$ cat src/rtl/tft43_pixel_prefetch_if.sv
// Arbiter Read Port-1 bundle used by the TFT43 pixel prefetcher.
// master: the prefetcher (issues burst requests, receives 4-word bursts).
// slave:  the SDRAM read/write arbiter.
interface tft43_pixel_prefetch_if;
    logic        oRd_Req;
    logic [23:0] oRd_Addr;
    logic        iRd_Done;
    logic [15:0] iRd_Data1;
    logic [15:0] iRd_Data2;
    logic [15:0] iRd_Data3;
    logic [15:0] iRd_Data4;

    modport master (
        output oRd_Req,
        output oRd_Addr,
        input  iRd_Done,
        input  iRd_Data1,
        input  iRd_Data2,
        input  iRd_Data3,
        input  iRd_Data4
    );

    modport slave (
        input  oRd_Req,
        input  oRd_Addr,
        output iRd_Done,
        output iRd_Data1,
        output iRd_Data2,
        output iRd_Data3,
        output iRd_Data4
    );
endinterface

$ cat src/rtl/tft43_pixel_prefetch.sv
// Frame-buffer prefetcher between the SDRAM arbiter (Read Port-1) and the
// TFT43 LCD timing generator. Issues 4-word bursts at linear addresses from
// a per-frame base, stages each burst, and pushes it into a first-word-
// fall-through FIFO that the display pops one word per pixel.
// Optional build macro: TFT43_PREFETCH_RB_SWAP_EN swaps the red and blue
// fields of the output word for BGR-wired panels.
module tft43_pixel_prefetch #(
    parameter int H_PIXELS   = 480,
    parameter int V_LINES    = 272,
    parameter int FIFO_DEPTH = 64
) (
    input  logic        clk,
    input  logic        rst_n,
    input  logic        en,
    input  logic        iFrame_Start,
    input  logic [23:0] iBase_Addr,
    input  logic        iPix_Rd,
    output logic [15:0] oPix_Data,
    output logic        oPix_Valid,
    output logic        oUnderflow,
    tft43_pixel_prefetch_if.master rdPort
);

    localparam int FRAME_WORDS = H_PIXELS * V_LINES;
    localparam int AW          = $clog2(FIFO_DEPTH);
    localparam int CW          = AW + 1;
    localparam int FW          = $clog2(FRAME_WORDS + 1);

    // A burst is only requested when four free slots are guaranteed.
    localparam logic [CW-1:0] REQ_LIMIT   = CW'(FIFO_DEPTH - 4);
    localparam logic [FW-1:0] FRAME_TOTAL = FW'(FRAME_WORDS);

    typedef enum logic [2:0] {
        IDLE,
        CHECK,
        REQ,
        PUSH,
        DRAIN
    } stateT;

    stateT         stateQ, stateD;

    logic [23:0]   addrQ;
    logic [23:0]   rdAddrQ;
    logic [23:0]   pendingBaseQ;
    logic [23:0]   startBase;
    logic [FW-1:0] fetchedQ;
    logic [15:0]   stageQ [4];
    logic [1:0]    pushIdxQ;

    logic [15:0]   fifoMem [FIFO_DEPTH];
    logic [AW-1:0] wrPtrQ, rdPtrQ;
    logic [CW-1:0] countQ;
    logic          underflowQ;

    // Per-cycle control strobes decoded by the FSM.
    logic          applyStart;   // restart frame now: load base, flush FIFO, clear underflow
    logic          useLatched;   // restart uses the base captured during DRAIN
    logic          savePending;  // capture iBase_Addr for a deferred restart
    logic          loadReq;      // CHECK->REQ: register the burst address
    logic          captureEn;    // accept a completed burst into staging
    logic          pushEn;       // write one staged word into the FIFO

    logic          fifoEmpty;
    logic          doPush;
    logic          doPop;
    logic [15:0]   headWord;
    logic [15:0]   outWord;

    // State register.
    always_ff @(posedge clk or negedge rst_n) begin
        // NOTE: every clocked block uses non-blocking assignments so all
        // registers update together from pre-edge values.
        if (!rst_n) stateQ <= IDLE;
        else        stateQ <= stateD;
    end

    // Next-state decode and control strobes.
    always_comb begin
        // NOTE: every signal gets a default first, so no path leaves it
        // unassigned and no latch is inferred.
        stateD      = stateQ;
        applyStart  = 1'b0;
        useLatched  = 1'b0;
        savePending = 1'b0;
        loadReq     = 1'b0;
        captureEn   = 1'b0;
        pushEn      = 1'b0;

        unique case (stateQ)
            IDLE: begin
                if (iFrame_Start) begin
                    applyStart = 1'b1;
                    stateD     = CHECK;
                end
            end
            CHECK: begin
                if (iFrame_Start) begin
                    applyStart = 1'b1;
                    stateD     = CHECK;
                end else if (fetchedQ == FRAME_TOTAL) begin
                    stateD = IDLE;
                end else if (en && (countQ <= REQ_LIMIT)) begin
                    loadReq = 1'b1;
                    stateD  = REQ;
                end
            end
            REQ: begin
                if (iFrame_Start && rdPort.iRd_Done) begin
                    // Transaction completes in the same cycle: drop its data
                    // and restart at once with the new base.
                    applyStart = 1'b1;
                    stateD     = CHECK;
                end else if (iFrame_Start) begin
                    savePending = 1'b1;
                    stateD      = DRAIN;
                end else if (rdPort.iRd_Done) begin
                    captureEn = 1'b1;
                    stateD    = PUSH;
                end
            end
            PUSH: begin
                if (iFrame_Start) begin
                    applyStart = 1'b1;
                    stateD     = CHECK;
                end else begin
                    pushEn = 1'b1;
                    if (pushIdxQ == 2'd3) stateD = CHECK;
                end
            end
            DRAIN: begin
                if (rdPort.iRd_Done) begin
                    applyStart = 1'b1;
                    useLatched = !iFrame_Start;
                    stateD     = CHECK;
                end else if (iFrame_Start) begin
                    savePending = 1'b1;
                end
            end
            default: stateD = IDLE;
        endcase
    end

    assign startBase          = useLatched ? pendingBaseQ : iBase_Addr;
    assign rdPort.oRd_Req     = (stateQ == REQ) || (stateQ == DRAIN);
    assign rdPort.oRd_Addr    = rdAddrQ;

    // Frame address, fetch progress, request address and push sequencing.
    always_ff @(posedge clk or negedge rst_n) begin
        if (!rst_n) begin
            addrQ        <= '0;
            fetchedQ     <= '0;
            rdAddrQ      <= '0;
            pendingBaseQ <= '0;
            pushIdxQ     <= '0;
        end else begin
            if (applyStart) begin
                addrQ    <= startBase;
                fetchedQ <= '0;
            end else if (captureEn) begin
                addrQ    <= addrQ + 24'd4;
                fetchedQ <= fetchedQ + FW'(4);
            end

            if (loadReq)     rdAddrQ      <= addrQ;
            if (savePending) pendingBaseQ <= iBase_Addr;

            if (captureEn)   pushIdxQ <= '0;
            else if (pushEn) pushIdxQ <= pushIdxQ + 2'd1;
        end
    end

    // Burst staging register, loaded when the arbiter signals done.
    always_ff @(posedge clk) begin
        if (captureEn) begin
            stageQ[0] <= rdPort.iRd_Data1;
            stageQ[1] <= rdPort.iRd_Data2;
            stageQ[2] <= rdPort.iRd_Data3;
            stageQ[3] <= rdPort.iRd_Data4;
        end
    end

    assign fifoEmpty = (countQ == '0);
    assign doPush    = pushEn;
    assign doPop     = iPix_Rd && !fifoEmpty && !applyStart;

    // FIFO storage array.
    always_ff @(posedge clk) begin
        // NOTE: storage is deliberately not reset; validity is tracked by
        // the pointers and count, so stale contents are never observed.
        if (doPush) fifoMem[wrPtrQ] <= stageQ[pushIdxQ];
    end

    // FIFO pointers and occupancy; a frame restart flushes everything.
    always_ff @(posedge clk or negedge rst_n) begin
        if (!rst_n) begin
            wrPtrQ <= '0;
            rdPtrQ <= '0;
            countQ <= '0;
        end else if (applyStart) begin
            wrPtrQ <= '0;
            rdPtrQ <= '0;
            countQ <= '0;
        end else begin
            if (doPush) wrPtrQ <= wrPtrQ + AW'(1);
            if (doPop)  rdPtrQ <= rdPtrQ + AW'(1);
            case ({doPush, doPop})
                2'b10:   countQ <= countQ + CW'(1);
                2'b01:   countQ <= countQ - CW'(1);
                default: countQ <= countQ;
            endcase
        end
    end

    // Sticky underflow: set by a pop on an empty FIFO, cleared by a restart.
    always_ff @(posedge clk or negedge rst_n) begin
        if (!rst_n)                      underflowQ <= 1'b0;
        else if (applyStart)             underflowQ <= 1'b0;
        else if (iPix_Rd && fifoEmpty)   underflowQ <= 1'b1;
    end

    assign headWord = fifoMem[rdPtrQ];

`ifdef TFT43_PREFETCH_RB_SWAP_EN
    assign outWord = {headWord[4:0], headWord[10:5], headWord[15:11]};
`else
    assign outWord = headWord;
`endif

    assign oPix_Valid = !fifoEmpty;
    assign oPix_Data  = fifoEmpty ? 16'h0000 : outWord;
    assign oUnderflow = underflowQ;

endmodule

$ cat src/flat_wrapper.sv
// flat-port wrapper written by rule: the top's interface ports become plain ports
module tft43_pixel_prefetch_flat 
#(
    parameter int H_PIXELS   = 480,
    parameter int V_LINES    = 272,
    parameter int FIFO_DEPTH = 64
)
  (clk, rst_n, en, iFrame_Start, iBase_Addr, iPix_Rd, oPix_Data, oPix_Valid, oUnderflow, rdPort_oRd_Req, rdPort_oRd_Addr, rdPort_iRd_Done, rdPort_iRd_Data1, rdPort_iRd_Data2, rdPort_iRd_Data3, rdPort_iRd_Data4);
  tft43_pixel_prefetch_if rdPort_i ();
  input  logic clk;
  input  logic rst_n;
  input  logic en;
  input  logic iFrame_Start;
  input  logic [23:0] iBase_Addr;
  input  logic iPix_Rd;
  output logic [15:0] oPix_Data;
  output logic oPix_Valid;
  output logic oUnderflow;
  output wire logic [$bits(rdPort_i.oRd_Req)-1:0] rdPort_oRd_Req;
  output wire logic [$bits(rdPort_i.oRd_Addr)-1:0] rdPort_oRd_Addr;
  input wire logic [$bits(rdPort_i.iRd_Done)-1:0] rdPort_iRd_Done;
  input wire logic [$bits(rdPort_i.iRd_Data1)-1:0] rdPort_iRd_Data1;
  input wire logic [$bits(rdPort_i.iRd_Data2)-1:0] rdPort_iRd_Data2;
  input wire logic [$bits(rdPort_i.iRd_Data3)-1:0] rdPort_iRd_Data3;
  input wire logic [$bits(rdPort_i.iRd_Data4)-1:0] rdPort_iRd_Data4;
  assign rdPort_oRd_Req = rdPort_i.oRd_Req;
  assign rdPort_oRd_Addr = rdPort_i.oRd_Addr;
  assign rdPort_i.iRd_Done = rdPort_iRd_Done;
  assign rdPort_i.iRd_Data1 = rdPort_iRd_Data1;
  assign rdPort_i.iRd_Data2 = rdPort_iRd_Data2;
  assign rdPort_i.iRd_Data3 = rdPort_iRd_Data3;
  assign rdPort_i.iRd_Data4 = rdPort_iRd_Data4;
  tft43_pixel_prefetch #(.H_PIXELS(H_PIXELS), .V_LINES(V_LINES), .FIFO_DEPTH(FIFO_DEPTH)) u_core (.clk(clk), .rst_n(rst_n), .en(en), .iFrame_Start(iFrame_Start), .iBase_Addr(iBase_Addr), .iPix_Rd(iPix_Rd), .oPix_Data(oPix_Data), .oPix_Valid(oPix_Valid), .oUnderflow(oUnderflow), .rdPort(rdPort_i));
endmodule
$ cat config.mk
export PLATFORM = ihp-sg13g2
export DESIGN_NAME = tft43_pixel_prefetch_flat
export DESIGN_NICKNAME = d
export VERILOG_FILES = /design/src/rtl/tft43_pixel_prefetch_if.sv /design/src/rtl/tft43_pixel_prefetch.sv /design/src/flat_wrapper.sv
export SDC_FILE = /design/constraint.sdc
export NUM_CORES = 1
export LEC_CHECK = 0
export ABC_CLOCK_PERIOD_IN_PS = 1730
export BUFFER_PORTS_ARGS = -buffer_cell sg13g2_buf_2
export CAP_MARGIN = 20
export CORE_MARGIN = 17
export CORE_UTILIZATION = 23
export CTS_BUF_LIST = sg13g2_buf_8 sg13g2_buf_16
export CTS_CLUSTER_SIZE = 6
export DETAILED_ROUTE_END_ITERATION = 8
export PLACE_DENSITY = 0.36
export SLEW_MARGIN = 20
export SYNTH_ARGS = -nofsm -noshare
export SYNTH_HDL_FRONTEND = slang
export SYNTH_SLANG_ARGS = --single-unit
$ cat constraint.sdc
create_clock -name clk -period 1.73 [get_ports clk]
set_clock_uncertainty 0.2 [all_clocks]
set_input_delay 0.0865 -clock clk [delete_from_list [all_inputs] [get_ports clk]]
set_output_delay 0.0865 -clock clk [all_outputs]
set_load 0.01 [all_outputs]
After elaboration in Yosys (flattened, before gate mapping)
Memories as Yosys holds them, arrays and structs flattened.
Index checks and enable logic that the tools add are counted.
- flip-flop bits (word level): 114
- memory bits (writable): 1088
- output and inout port bits: 43
- logic and storage cells: 101
- memories kept: 2
- memories (name ; depth ; width ; rd ports ; clocked after memory_dff ; write ports ; RTL line ; RTL):
    u_core.fifoMem ; 64 ; 16 ; 1 ; 0 ; 1 ; tft43_pixel_prefetch.sv:51 ; logic [15:0] fifoMem [FIFO_DEPTH];
    u_core.stageQ ; 4 ; 16 ; 1 ; 0 ; 4 ; tft43_pixel_prefetch.sv:48 ; logic [15:0] stageQ [4];
- $add $sub $neg: 7
- $lt $le $gt $ge: 1
- equality and inequality tests: 13
- multiplexer cells: 49
- reduce and logical (&&, ||, !) cells: 19
- operators with widths (operator ; count):
    $mux W24 ; 3
    $mux W17 ; 2
    $mux W3 ; 10
    $add A24 B3 Y24 const B ; 1
    $mux W6 ; 4
    $mux W1 ; 22
    $add A17 B3 Y17 const B ; 1
    $eq A17 B17 Y1 const B ; 1
    $mux W16 ; 1
    $pmux W3 S5 ; 1
    $pmux W7 S2 ; 1
    $add A6 B1 Y6 const B ; 2
    $reduce_bool A2 Y1 ; 5
    $add A7 B1 Y7 const B ; 1
    $le A7 B6 Y1 const B ; 1
    $logic_not A7 Y1 ; 1
    $mux W7 ; 1
    $sub A7 B1 Y7 const B ; 1
    $eq A3 B2 Y1 const B ; 2
    $logic_and A1 B1 Y1 ; 5
    $reduce_and A5 Y1 ; 1
    $eq A2 B2 Y1 const B ; 2
    $mux W2 ; 2
    $ne A2 B2 Y1 const B ; 2
    other kinds (14) ; 16

Longest topological paths before layout
Gate-level depths: netlist of the first run.
- depth in word-level cells: 8
- gate-level depth with buffers: 12
- mapped depth without buffers: 6

Least setup slack after synthesis of the first run
OpenSTA, ideal clock, no wires.
- kind: reg-to-reg
- start: reg u_core.stateQ[2]
- end: mem u_core.fifoMem[40][10]
- setup time: 0.122 ns
- data arrival time: 1.232 ns
- setup slack: 0.175 ns
- stages on the path, launching flop included: 11
- clock period less this slack: 1.555 ns
- path through: dfrbpq_1 > or2_1 > buf_4 > nor3_2 > buf_8 > nand4_1 > buf_4 > nor4_2 > buf_8 > buf_16 > mux2_1
- word-level cells in the longest chain between the ends: 4
- RTL lines (item ; RTL line ; RTL):
    start, declared ; tft43_pixel_prefetch.sv:41 ; stateT stateQ, stateD;
    start signal, assigned ; tft43_pixel_prefetch.sv:75 ; else stateQ <= stateD;
    $eq A3 B2 Y1 ; tft43_pixel_prefetch.sv:90 ; unique case (stateQ)
    $mux W1 ; tft43_pixel_prefetch.sv:90 ;
    $mux W1 ; tft43_pixel_prefetch.sv:191 ; if (doPush) fifoMem[wrPtrQ] <= stageQ[pushIdxQ];
    $mux W1 (not written as such) ; tft43_pixel_prefetch.sv:191 ;
    end, declared ; tft43_pixel_prefetch.sv:51 ;
No other way between the ends.

Worst setup path after layout of the first run
- start: reg u_core.rdPtrQ[0]
- end: out oPix_Data[9]
- word-level cells in the longest chain between the ends: 2
- RTL lines (item ; RTL line ; RTL):
    start, declared ; tft43_pixel_prefetch.sv:52 ; logic [AW-1:0] wrPtrQ, rdPtrQ;
    start signal, assigned ; tft43_pixel_prefetch.sv:206 ; if (doPop) rdPtrQ <= rdPtrQ + AW'(1);
    $mem_v2 Z64 W16 ; - ;
    $mux W16 ; tft43_pixel_prefetch.sv:231 ; assign oPix_Data = fifoEmpty ? 16'h0000 : outWord;
    end, declared ; flat_wrapper.sv:16 ; output logic [15:0] oPix_Data;
No other way between the ends.

==> results.py, run 1 <==
metrics = {
    "outcome": {
        "outcome": "finished, violations left",
        "violations": "max-fanout violations, negative setup slack",
    },
    "global_route": {
        "antenna_found_initial": 4,
        "grtUsageTotal": 0.0677,
        "grt_max_degree": 17,
        "grt_pass1_wl_um": 373000,
        "grt_pass1_vias": 43500,
        "grt_overflow": 0,
    },
    "drt": {
        "antenna_left": 0,
        "drcViolationCount": 0,
        "vias_per_cell": 5.72,
        "metal2Wirelength_um": 142000,
        "drt_iter0_markers": 1454,
        "highest_layer": "Metal5",
        "dr.pass1.iters": 4,
        "num_vias": 40900,
        "drt_wl_total_um": 264000,
        "wl_metal3_um": 120000,
        "wl_metal4_um": 1740,
        "wire_per_inst_um": 37.0,
    },
    "timing": {
        "period_minus_slack_ns": 2.61,
        "setup_violations": 16,
        "worstMarginPinSlew_ns": 0.445,
        "fin_ws_ns": -0.882,
        "drv_fanout": 1,
        "period_share": 1.51,
        "hold_viol": 0,
        "slew_violations": 0,
        "slew_headroom": 0.823,
        "rsz0062_at_grt": "yes",
        "fmax_ghz": 0.383,
    },
    "cells_and_area": {
        "final_nets": 7244,
        "fin_cells": 7157,
        "fin_util": 0.311,
        "fillCellCount": 28700,
        "register_area_mm2": 0.0588,
        "multi_input_comb_area_mm2": 0.0375,
        "design_area_mm2": 0.138,
        "post_route_cells_drive_above_1_share": 0.180,
        "area_growth_pct": 33.9,
    },
    "critical_path": {
        "r2r_end": "u_core.fifoMem[23][3]",
        "arrival_ns": 2.33,
        "cp-endpoint": "oPix_Data[9]",
        "critPathLaunch": "u_core.rdPtrQ[0]",
        "critPathKind": "flop to output pin",
        "cp_slowest_stage_delay_ns": 0.25,
        "start_kind": "flop",
        "r2r_cells": 11,
        "regToRegSetupSlack_ns": 0.03,
        "worst_path_max_delay_cell": "dfrbpq_2",
        "r2r-start": "u_core.stateQ[2]",
        "cp_max_fo": 8,
        "path_cells": "buf_16 -> buf_1 -> buf_4 -> buf_8 -> mux4_1 -> a22oi_1 -> nand3_1 -> buf_4 -> nand4_1 -> buf_4 -> o21ai_1 -> buf_2 -> buf_2",
        "end_kind": "output pin",
        "cpMostUsedCell": "buf_4",
        "crit_required_ns": 1.44,
    },
    "clock_tree": {
        "cts_num_sinks": 1200,
        "clkLatencyLatePin_ns": 0.46,
        "clk_pin_slew_worst_paths_ns": 0.02,
        "cts_made_buffers": 249,
        "cts_tree": "done",
        "cts_root_buf": "buf_16",
        "clk_path_buf_depth": 4,
        "htree_levels": 5,
    },
    "logic_synthesis": {
        "ys_types": 36,
        "ys_warn_count": 1,
        "synth_area_per_cell_um2": 21.0,
        "synth_common_cells": "dfrbpq_1, nand2_1, o21ai_1",
        "netlist_area_mm2": 0.103,
        "synthTopCellsByArea": "dfrbpq_1, mux4_1, o21ai_1",
        "synthCells": 4924,
        "synth_seq_cells": 1200,
        "ys.flop_type": "dfrbpq_1",
        "synth-seq-area-share": 0.569,
        "yosys.cell_count.top_type": "dfrbpq_1",
        "synth_top_area_cell": "dfrbpq_1",
        "synth_top_area_frac": 0.569,
    },
    "place": {
        "placed_cells_incl_taps": 6654,
        "placed_area_mm2": 0.121,
        "dp_hpwl_um": 203000,
        "buffer_ports.inserted": 136,
        "place_ws_ns": -0.687,
        "gp_congestion": 0.444,
    },
    "power_and_ir_drop": {
        "p_total_mw": 96.9,
        "power_leakage_nw": 20200,
        "p_per_area_mw_per_mm2": 700,
        "peakVddDrop_mv": 35.8,
    },
    "min_path": {
        "min_path_type": "flop to flop",
    },
    "floorplanning": {
        "die_w_um": 704,
        "pin_count": 137,
        "die_y_um": 704,
        "start_util": 0.232,
        "nWellTaps": 0,
        "die_area_mm2": 0.496,
        "core.rowCount": 176,
        "core_mm2": 0.445,
    },
    "flow_run": {
        "cap_violations": 0,
    },
}
==> what timing repair did <==
item | 4_1_cts | 5_1_grt
hold endpoints to repair | 268 | 6
endpoints found under the setup margin | 76 | 410
gates resized for setup | 95 | 185
pin swaps | 36 | 41
hold buffers | 185 | 1
setup buffers | 20 | 46
==> per-stage QoR <==
stage / TNS [ns] / hold WS, ns
final: -12.11 / 0.0782
after global routing: -21.07 / 0.00739
after CTS: -15.54 / 0.00250
after detailed placement: -11.23 / 0.0749
after global placement: -12.49 / 0.0704
after floorplan: 0 / -0.0200
==> per-layer routing <==
metal,track usage,up-vias
Metal1,-,21800
Metal2,0.159,18900
Metal3,0.115,235
Metal4,0,2
Metal5,0,-
==> worst max-delay path, delay by kind of cell (launching register included) <==
kind            cells  cell delay (ns)
buf+inv             8             0.98
flops               1             0.25
mux                 1             0.25
compound gates      2             0.21
simple gates        2             0.18
==> sequential cells by signal, indices dropped and copies added (netlist names) <==
register,count
u_core.addrQ,24
u_core.stateQ,3
u_core.pushIdxQ,2
u_core.wrPtrQ,6
u_core.countQ,7
u_core.fetchedQ,15
u_core.stageQ,64
u_core.rdPtrQ,6
u_core.oUnderflow,1
u_core.rdPort.oRd_Addr,24
u_core.fifoMem,1024
u_core.pendingBaseQ,24
==> logic make-up after synthesis <==
logic type                after synthesis  synth area share
and+or+nand+nor                      1375             0.103
DFF                                  1200             0.569
AOI/OAI and AO/OA                    1153             0.104
buffers and inverters                 608            0.0714
muxes                                 549             0.147
xor gates and xnor gates               38           0.00534
other                                   1         0.0000703
==> layout by cell type (no fill, tap or decap), types with 4 or more instances in the layout <==
cell           Yosys  layout
buf_8             70     314
nand2b_1          66      65
nand2_1         1006     954
and2_1            18      17
a22oi_1           89      89
nor2b_1           22      20
buf_2            105     326
nand3_1           43      43
mux4_1           262     262
tiehi              1    1088
mux2_1           287     284
nand2_2            0      52
xnor2_1           20      20
buf_16             2     330
buf_1            167     348
dlygate4sd3_1      0     186
a21oi_1           53      47
nor4_2             5      10
nand4_1           20      20
nor2_1           142     132
inv_1             39      39
xor2_1            18      18
a21o_1            33      32
and4_1             4       4
or3_1              4       4
a21oi_2            0       6
nor3_1            20      14
dfrbpq_2           0       6
nor3_2             6      12
o21ai_1          973     973
buf_4            224     209
dfrbpq_1        1200    1194
nor2_2             1      11
a221oi_1           5       5
==> final cells by class <==
cell class / instances / area share
flip-flops and latches: 1200 / 0.425
multi-input cells: 3115 / 0.271
repair buffers: 1456 / 0.161
clock buffers: 257 / 0.0843
tie cells: 1088 / 0.0571
inverters: 40 / 0.00159
diodes: 1 / 0.0000393
==> how the worst min path moves through the flow <==
stage                            from                endpoint  slack [ns]  cells past startpoint
6_report       u_core.fifoMem[63][10]  u_core.fifoMem[63][10]        0.08                      2
5_1_grt                iBase_Addr[11]        u_core.addrQ[11]       0.007                      5
4_1_cts                iBase_Addr[11]        u_core.addrQ[11]       0.003                      5
3_5_place_dp   u_core.pendingBaseQ[0]         u_core.addrQ[0]        0.07                      2
3_3_place_gp   u_core.fifoMem[54][13]  u_core.fifoMem[54][13]        0.07                      2
2_1_floorplan                   rst_n         u_core.addrQ[0]       -0.02                      0
==> report_power, final <==
part	switching, mW	total, mW	internal, mW
Clock	10.1	31.6	21.6
Sequential	0.669	40.7	40.0
Combinational	12.4	24.5	12.1
No activity file was read; power rests on OpenSTA's default activity.
==> inputs of run 2 (changes only) <==
--- a/config.mk
+++ b/config.mk
@@ -6,7 +6,7 @@
 export NUM_CORES = 1
 export LEC_CHECK = 0
 export ABC_CLOCK_PERIOD_IN_PS = 1730
-export BUFFER_PORTS_ARGS = -buffer_cell sg13g2_buf_2
+export BUFFER_PORTS_ARGS = -buffer_cell sg13g2_buf_1
 export CAP_MARGIN = 20
 export CORE_MARGIN = 17
 export CORE_UTILIZATION = 23
==> run 2 against run 1 <==
Effect of this change: the flow still finishes with violations (max-fanout violations, negative setup slack); maximum frequency grew 0.21%; sequential share of layout area fell by 1.1 points; first-iteration DRC count is 11% higher; worst hold slack is essentially flat; critical path depth decreased by 3; cell count rose by 1.1%; flip-flop and latch count unchanged; register-to-register slack lost 0.09 ns; sequential power hardly changed; core utilization rose by 0.85 points.
==> results.py, run 2 (same netlist as run 1, synthesis figures left out) <==
metrics = {
    "timing": {
        "worstMarginPinSlew_ns": 0.550,
        "slew_headroom": 0.781,
        "period_minus_slack_ns": 2.61,
        "hold_viol": 0,
        "drv_fanout": 1,
        "fin_ws_ns": -0.877,
        "slew_violations": 0,
        "fin_hold_ws_ns": 0.0782,
        "rsz0062_at_grt": "yes",
        "setup_violations": 59,
        "setup_tns_ns": -12.25,
        "period_share": 1.51,
        "fmax_ghz": 0.384,
    },
    "cells_and_area": {
        "top_regs": "u_core.fifoMem: 1024 flops, u_core.stageQ: 64 flops",
        "design_area_mm2": 0.142,
        "top_register": "u_core.fifoMem",
        "diodes": 0,
        "mostFrequentLayoutCells": "dfrbpq_1, tiehi, o21ai_1",
        "post_route_cells_drive_above_1_share": 0.179,
        "area_growth_pct": 37.6,
        "mostFrequentLayoutCell": "dfrbpq_1",
        "largest_register_ffs": 1024,
        "final_nets": 7321,
    },
    "drt": {
        "num_vias": 41400,
        "drt_wl_total_um": 264000,
        "wire_per_inst_um": 36.5,
        "vias_per_cell": 5.72,
        "drcViolationCount": 0,
        "drt_iter0_markers": 1611,
        "antenna_left": 0,
        "dr.pass1.iters": 5,
    },
    "clock_tree": {
        "clk_pin_slew_worst_paths_ns": 0.02,
        "clkLatencyLatePin_ns": 0.46,
        "cts_root_buf": "buf_16",
        "clk_path_buf_depth": 4,
        "cts_num_sinks": 1200,
        "htree_levels": 5,
        "cts_made_buffers": 249,
        "cts_tree": "done",
    },
    "critical_path": {
        "end_kind": "output pin",
        "crit_required_ns": 1.44,
        "start_kind": "flop",
        "regToRegSetupSlack_ns": -0.06,
        "cp_max_fo": 8,
        "arrival_ns": 2.32,
        "critPathKind": "flop to output pin",
    },
    "power_and_ir_drop": {
        "power_leakage_nw": 20100,
        "p_per_area_mw_per_mm2": 679,
        "p_total_mw": 96.4,
        "peakVddDrop_mv": 21.8,
    },
    "floorplanning": {
        "core.rowCount": 176,
        "nWellTaps": 0,
        "core_mm2": 0.445,
        "die_w_um": 704,
        "die_y_um": 704,
        "pin_count": 137,
        "start_util": 0.232,
        "die_area_mm2": 0.496,
    },
    "place": {
        "gp_congestion": 0.439,
        "place_ws_ns": -0.760,
        "dp_hpwl_um": 202000,
        "buffer_ports.inserted": 136,
        "placed_area_mm2": 0.121,
    },
    "outcome": {
        "outcome": "finished, violations left",
        "violations": "max-fanout violations, negative setup slack",
    },
    "global_route": {
        "grt_pass1_vias": 43500,
        "grt_overflow": 0,
        "antenna_found_initial": 3,
        "grt_max_degree": 17,
        "grtUsageTotal": 0.0675,
        "grt_pass1_wl_um": 373000,
    },
    "min_path": {
        "min_path_type": "flop to flop",
    },
    "flow_run": {
        "cap_violations": 0,
    },
}
## run 2: changes by cell type in the layout (fill, tap and decap cells not counted), moves of 3 or more
cell and change:
buf_1 +150, buf_16 +57, buf_2 -158, buf_4 -63
buf_8 +93, mux2_1 -3, mux2_2 +3, nand2_1 -71
nand2_2 +71, nor2_1 -4, nor2_2 +4
## run 2: final cells by class
type | instances | area (um2)
timing repair buffer | 1533 | 25800
inverter | 40 | 220
fill | 28400 | 303000
multi-input combinational | 3115 | 37800
sequential | 1200 | 58800
tie | 1088 | 7900
clock buffer | 257 | 11700
## run 2: path summary, 6_finish.rpt
check                           cells past startpoint             startpoint                   endpoint
worst max register to register                     12       u_core.stateQ[2]      u_core.fifoMem[38][0]
worst min register to register                      2  u_core.fifoMem[23][0]      u_core.fifoMem[23][0]
max in group asynchronous                           4                  rst_n  u_core.rdPort.oRd_Addr[0]
worst min-delay path                                2  u_core.fifoMem[23][0]      u_core.fifoMem[23][0]
worst max-delay path                               10       u_core.rdPtrQ[0]              oPix_Data[12]
min in group asynchronous                           3                  rst_n    u_core.pendingBaseQ[17]
## run 2: timing repair
action                                 in CTS  in global routing
endpoints found under the hold margin     199                  0
hold buffers                              185                  0
pin swaps                                  50                124
resized for setup                         201                487
setup buffers                              33                 91
setup endpoints to repair                 351                793
## run 2: layer usage
layer	wire, um	vias up	part of all wire	GRT usage
Metal1	-	22000	-	-
Metal4	2510	2	0.0095	0
Metal3	119000	300	0.45	0.113
Metal2	142000	19100	0.54	0.161
Metal5	204	-	0.00077	0.000189
## run 2: worst max-delay path, stage by stage, from the launching register on
cell and delay (ns):
dfrbpq_2 0.22, buf_8 0.10, buf_16 0.08, buf_16 0.07, buf_16 0.06, mux4_1 0.24, mux2_2 0.18, o21ai_1 0.45
buf_8 0.19, o21ai_1 0.14, buf_2 0.13
## run 2: through the flow
stage	std cells	util
after global routing	7233	0.319
after global placement	6678	0.270
after CTS	7147	0.308
after floorplan	6011	-
after detailed placement	6680	0.271
final	7233	0.319
## run 2: where the power goes
group / switching [mW] / total, mW / internal, mW
clock: 10.0 / 31.6 / 21.6
sequential: 0.686 / 40.7 / 40.0
combinational: 12.3 / 24.1 / 11.8
total: 23.0 / 96.4 / 73.4
==> inputs of run 3 (changes only) <==
--- a/config.mk
+++ b/config.mk
@@ -8,9 +8,8 @@
 export ABC_CLOCK_PERIOD_IN_PS = 1730
 export BUFFER_PORTS_ARGS = -buffer_cell sg13g2_buf_1
 export CAP_MARGIN = 20
-export CORE_MARGIN = 17
 export CORE_UTILIZATION = 23
-export CTS_BUF_LIST = sg13g2_buf_8 sg13g2_buf_16
+export CTS_BUF_LIST = sg13g2_buf_8
 export CTS_CLUSTER_SIZE = 6
 export DETAILED_ROUTE_END_ITERATION = 8
 export PLACE_DENSITY = 0.36
==> run 3 against run 2 <==
Effect of this change: the flow still finishes with violations (max-fanout violations, negative setup slack); cell count down 0.33%; die area up 0.28%; setup slack worse by 0.074 ns; non-clock buffer count down 31; highest routed layer unchanged.
==> results.py, run 3 (same netlist as run 1, synthesis figures left out) <==
metrics = {
    "outcome": {
        "outcome": "finished, violations left",
        "violations": "max-fanout violations, negative setup slack",
    },
    "critical_path": {
        "end_kind": "output pin",
        "path_cells": "buf_2 -> buf_8 -> buf_4 -> mux4_1 -> nand2b_1 -> o21ai_1 -> nand2b_1 -> nand4_1 -> buf_8 -> o21ai_1 -> buf_2",
        "arrival_ns": 2.39,
        "crit_required_ns": 1.44,
        "critPathKind": "flop to output pin",
        "worst_path_max_delay_cell": "nand4_1",
        "cp_slowest_stage_delay_ns": 0.43,
        "cp_max_fo": 7,
        "start_kind": "flop",
    },
    "floorplanning": {
        "core_mm2": 0.445,
        "die_w_um": 705,
        "nWellTaps": 0,
        "start_util": 0.232,
        "die_y_um": 705,
        "core.rowCount": 176,
        "die_area_mm2": 0.497,
        "pin_count": 137,
    },
    "timing": {
        "period_share": 1.55,
        "period_minus_slack_ns": 2.68,
        "fin_ws_ns": -0.950,
        "setup_violations": 16,
        "fmax_ghz": 0.373,
        "slew_headroom": 0.792,
        "rsz0062_at_grt": "yes",
        "worstMarginPinSlew_ns": 0.523,
        "drv_fanout": 1,
        "hold_viol": 0,
        "slew_violations": 0,
    },
    "global_route": {
        "antenna_found_initial": 7,
        "grt_pass1_wl_um": 374000,
        "grt_max_degree": 17,
        "grt_overflow": 0,
        "grt_pass1_vias": 43800,
        "grtUsageTotal": 0.0677,
    },
    "cells_and_area": {
        "mostFrequentLayoutCell": "dfrbpq_1",
        "largest_register_ffs": 1024,
        "fin_util": 0.300,
        "mostFrequentLayoutCells": "dfrbpq_1, tiehi, o21ai_1",
        "top_regs": "u_core.fifoMem: 1024 flops, u_core.stageQ: 64 flops",
        "fillCellCount": 29100,
        "final_nets": 7291,
        "register_area_mm2": 0.0588,
        "post_route_cells_drive_above_1_share": 0.167,
        "top_register": "u_core.fifoMem",
        "design_area_mm2": 0.134,
        "multi_input_comb_area_mm2": 0.0376,
        "area_growth_pct": 29.5,
    },
    "drt": {
        "num_vias": 41200,
        "antenna_left": 0,
        "vias_per_cell": 5.72,
        "drt_wl_total_um": 264000,
        "drt_iter0_markers": 1626,
        "drcViolationCount": 0,
        "wire_per_inst_um": 36.7,
        "dr.pass1.iters": 5,
    },
    "place": {
        "buffer_ports.inserted": 136,
        "gp_congestion": 0.436,
        "placed_area_mm2": 0.120,
        "dp_hpwl_um": 203000,
    },
    "clock_tree": {
        "cts_num_sinks": 1200,
        "cts_root_buf": "buf_8",
        "cts_tree": "done",
        "clk_pin_slew_worst_paths_ns": 0.03,
        "cts_made_buffers": 250,
        "htree_levels": 5,
        "clk_path_buf_depth": 4,
        "clkLatencyLatePin_ns": 0.54,
    },
    "power_and_ir_drop": {
        "seqPwrFrac": 0.486,
        "switchingPower_mw": 21.3,
        "p_per_area_mw_per_mm2": 625,
        "p_clk_frac": 0.230,
        "p_comb_frac": 0.284,
        "p_int_mw": 62.4,
        "power_leakage_nw": 20400,
        "p_sw_frac": 0.254,
        "peakVddDrop_mv": 19.6,
    },
    "flow_run": {
        "cap_violations": 0,
    },
    "min_path": {
        "min_path_type": "flop to flop",
    },
}
[run 3: critical path, delay by kind of cell, from the launching register on]
kind / cells / cell delay (ns)
compound gates: 2 / 0.15
flops: 1 / 0.22
buf+inv: 5 / 0.69
mux: 1 / 0.18
simple gates: 3 / 0.63
[run 3: stage by stage]
| step | worst slack [ns] | hold slack, ns | cells | TNS, ns | total power, mW |
|---|---|---|---|---|---|
| 2_1_floorplan | 0.175 | -0.0200 | 6011 | 0 | 50.5 |
| 3_3_place_gp | -0.688 | 0.0710 | 6643 | -16.39 | 63.4 |
| 3_5_place_dp | -0.693 | 0.0752 | 6645 | -15.06 | 63.3 |
| 4_1_cts | -1.06 | 0.00225 | 7122 | -16.15 | 83.6 |
| 5_1_grt | -1.17 | 0.00777 | 7208 | -27.86 | 87.5 |
| 6_report | -0.950 | 0.0807 | 7209 | -12.66 | 83.7 |
[run 3: path summary, 6_finish.rpt]
path	startpoint	endpoint	slack (ns)	depth (start not counted)
max reg2reg	u_core.stateQ[2]	u_core.fifoMem[23][6]	0.05	11
min in group asynchronous	rst_n	u_core.rdPort.oRd_Addr[8]	0.23	3
max	u_core.rdPtrQ[1]	oPix_Data[8]	-0.95	11
max in group asynchronous	rst_n	u_core.fetchedQ[3]	0.72	4
min	u_core.fifoMem[17][6]	u_core.fifoMem[17][6]	0.08	2
min reg2reg	u_core.fifoMem[17][6]	u_core.fifoMem[17][6]	0.08	2
[run 3: routing by layer]
metal   GRT usage  up-vias  wire length [um]
Metal5          0        -                 4
Metal2      0.157    19000            140000
Metal3      0.117      299            122000
Metal4          0        2              2470
Metal1          -    21900                 -
[run 3: area by class of cell]
cell class | instances | area share
Sequential cell | 1200 | 0.439
Multi-Input combinational cell | 3115 | 0.281
Timing Repair Buffer | 1502 | 0.173
Tie cell | 1088 | 0.0590
Clock buffer | 260 | 0.0458
Inverter | 40 | 0.00165
Clock inverter | 2 | 0.0000949
Antenna cell | 2 | 0.0000814
[run 3: repair_timing]
item,in CTS,in global routing
endpoints found under the setup margin,308,799
setup buffers,39,88
hold buffers,186,2
gates cloned,0,0
endpoints found under the hold margin,228,2
gates resized for setup,173,313
pin swaps,54,77
[run 3: power by group through the flow]
stage | registers [mW] | clock network [mW] | logic, mW
6_report | 40.7 | 19.3 | 23.7
5_1_grt | 40.8 | 20.8 | 25.9
4_1_cts | 40.7 | 19.6 | 23.3
3_5_place_dp | 41.0 | 0 | 22.3
3_3_place_gp | 41.0 | 0 | 22.4
2_1_floorplan | 40.7 | 0 | 9.75
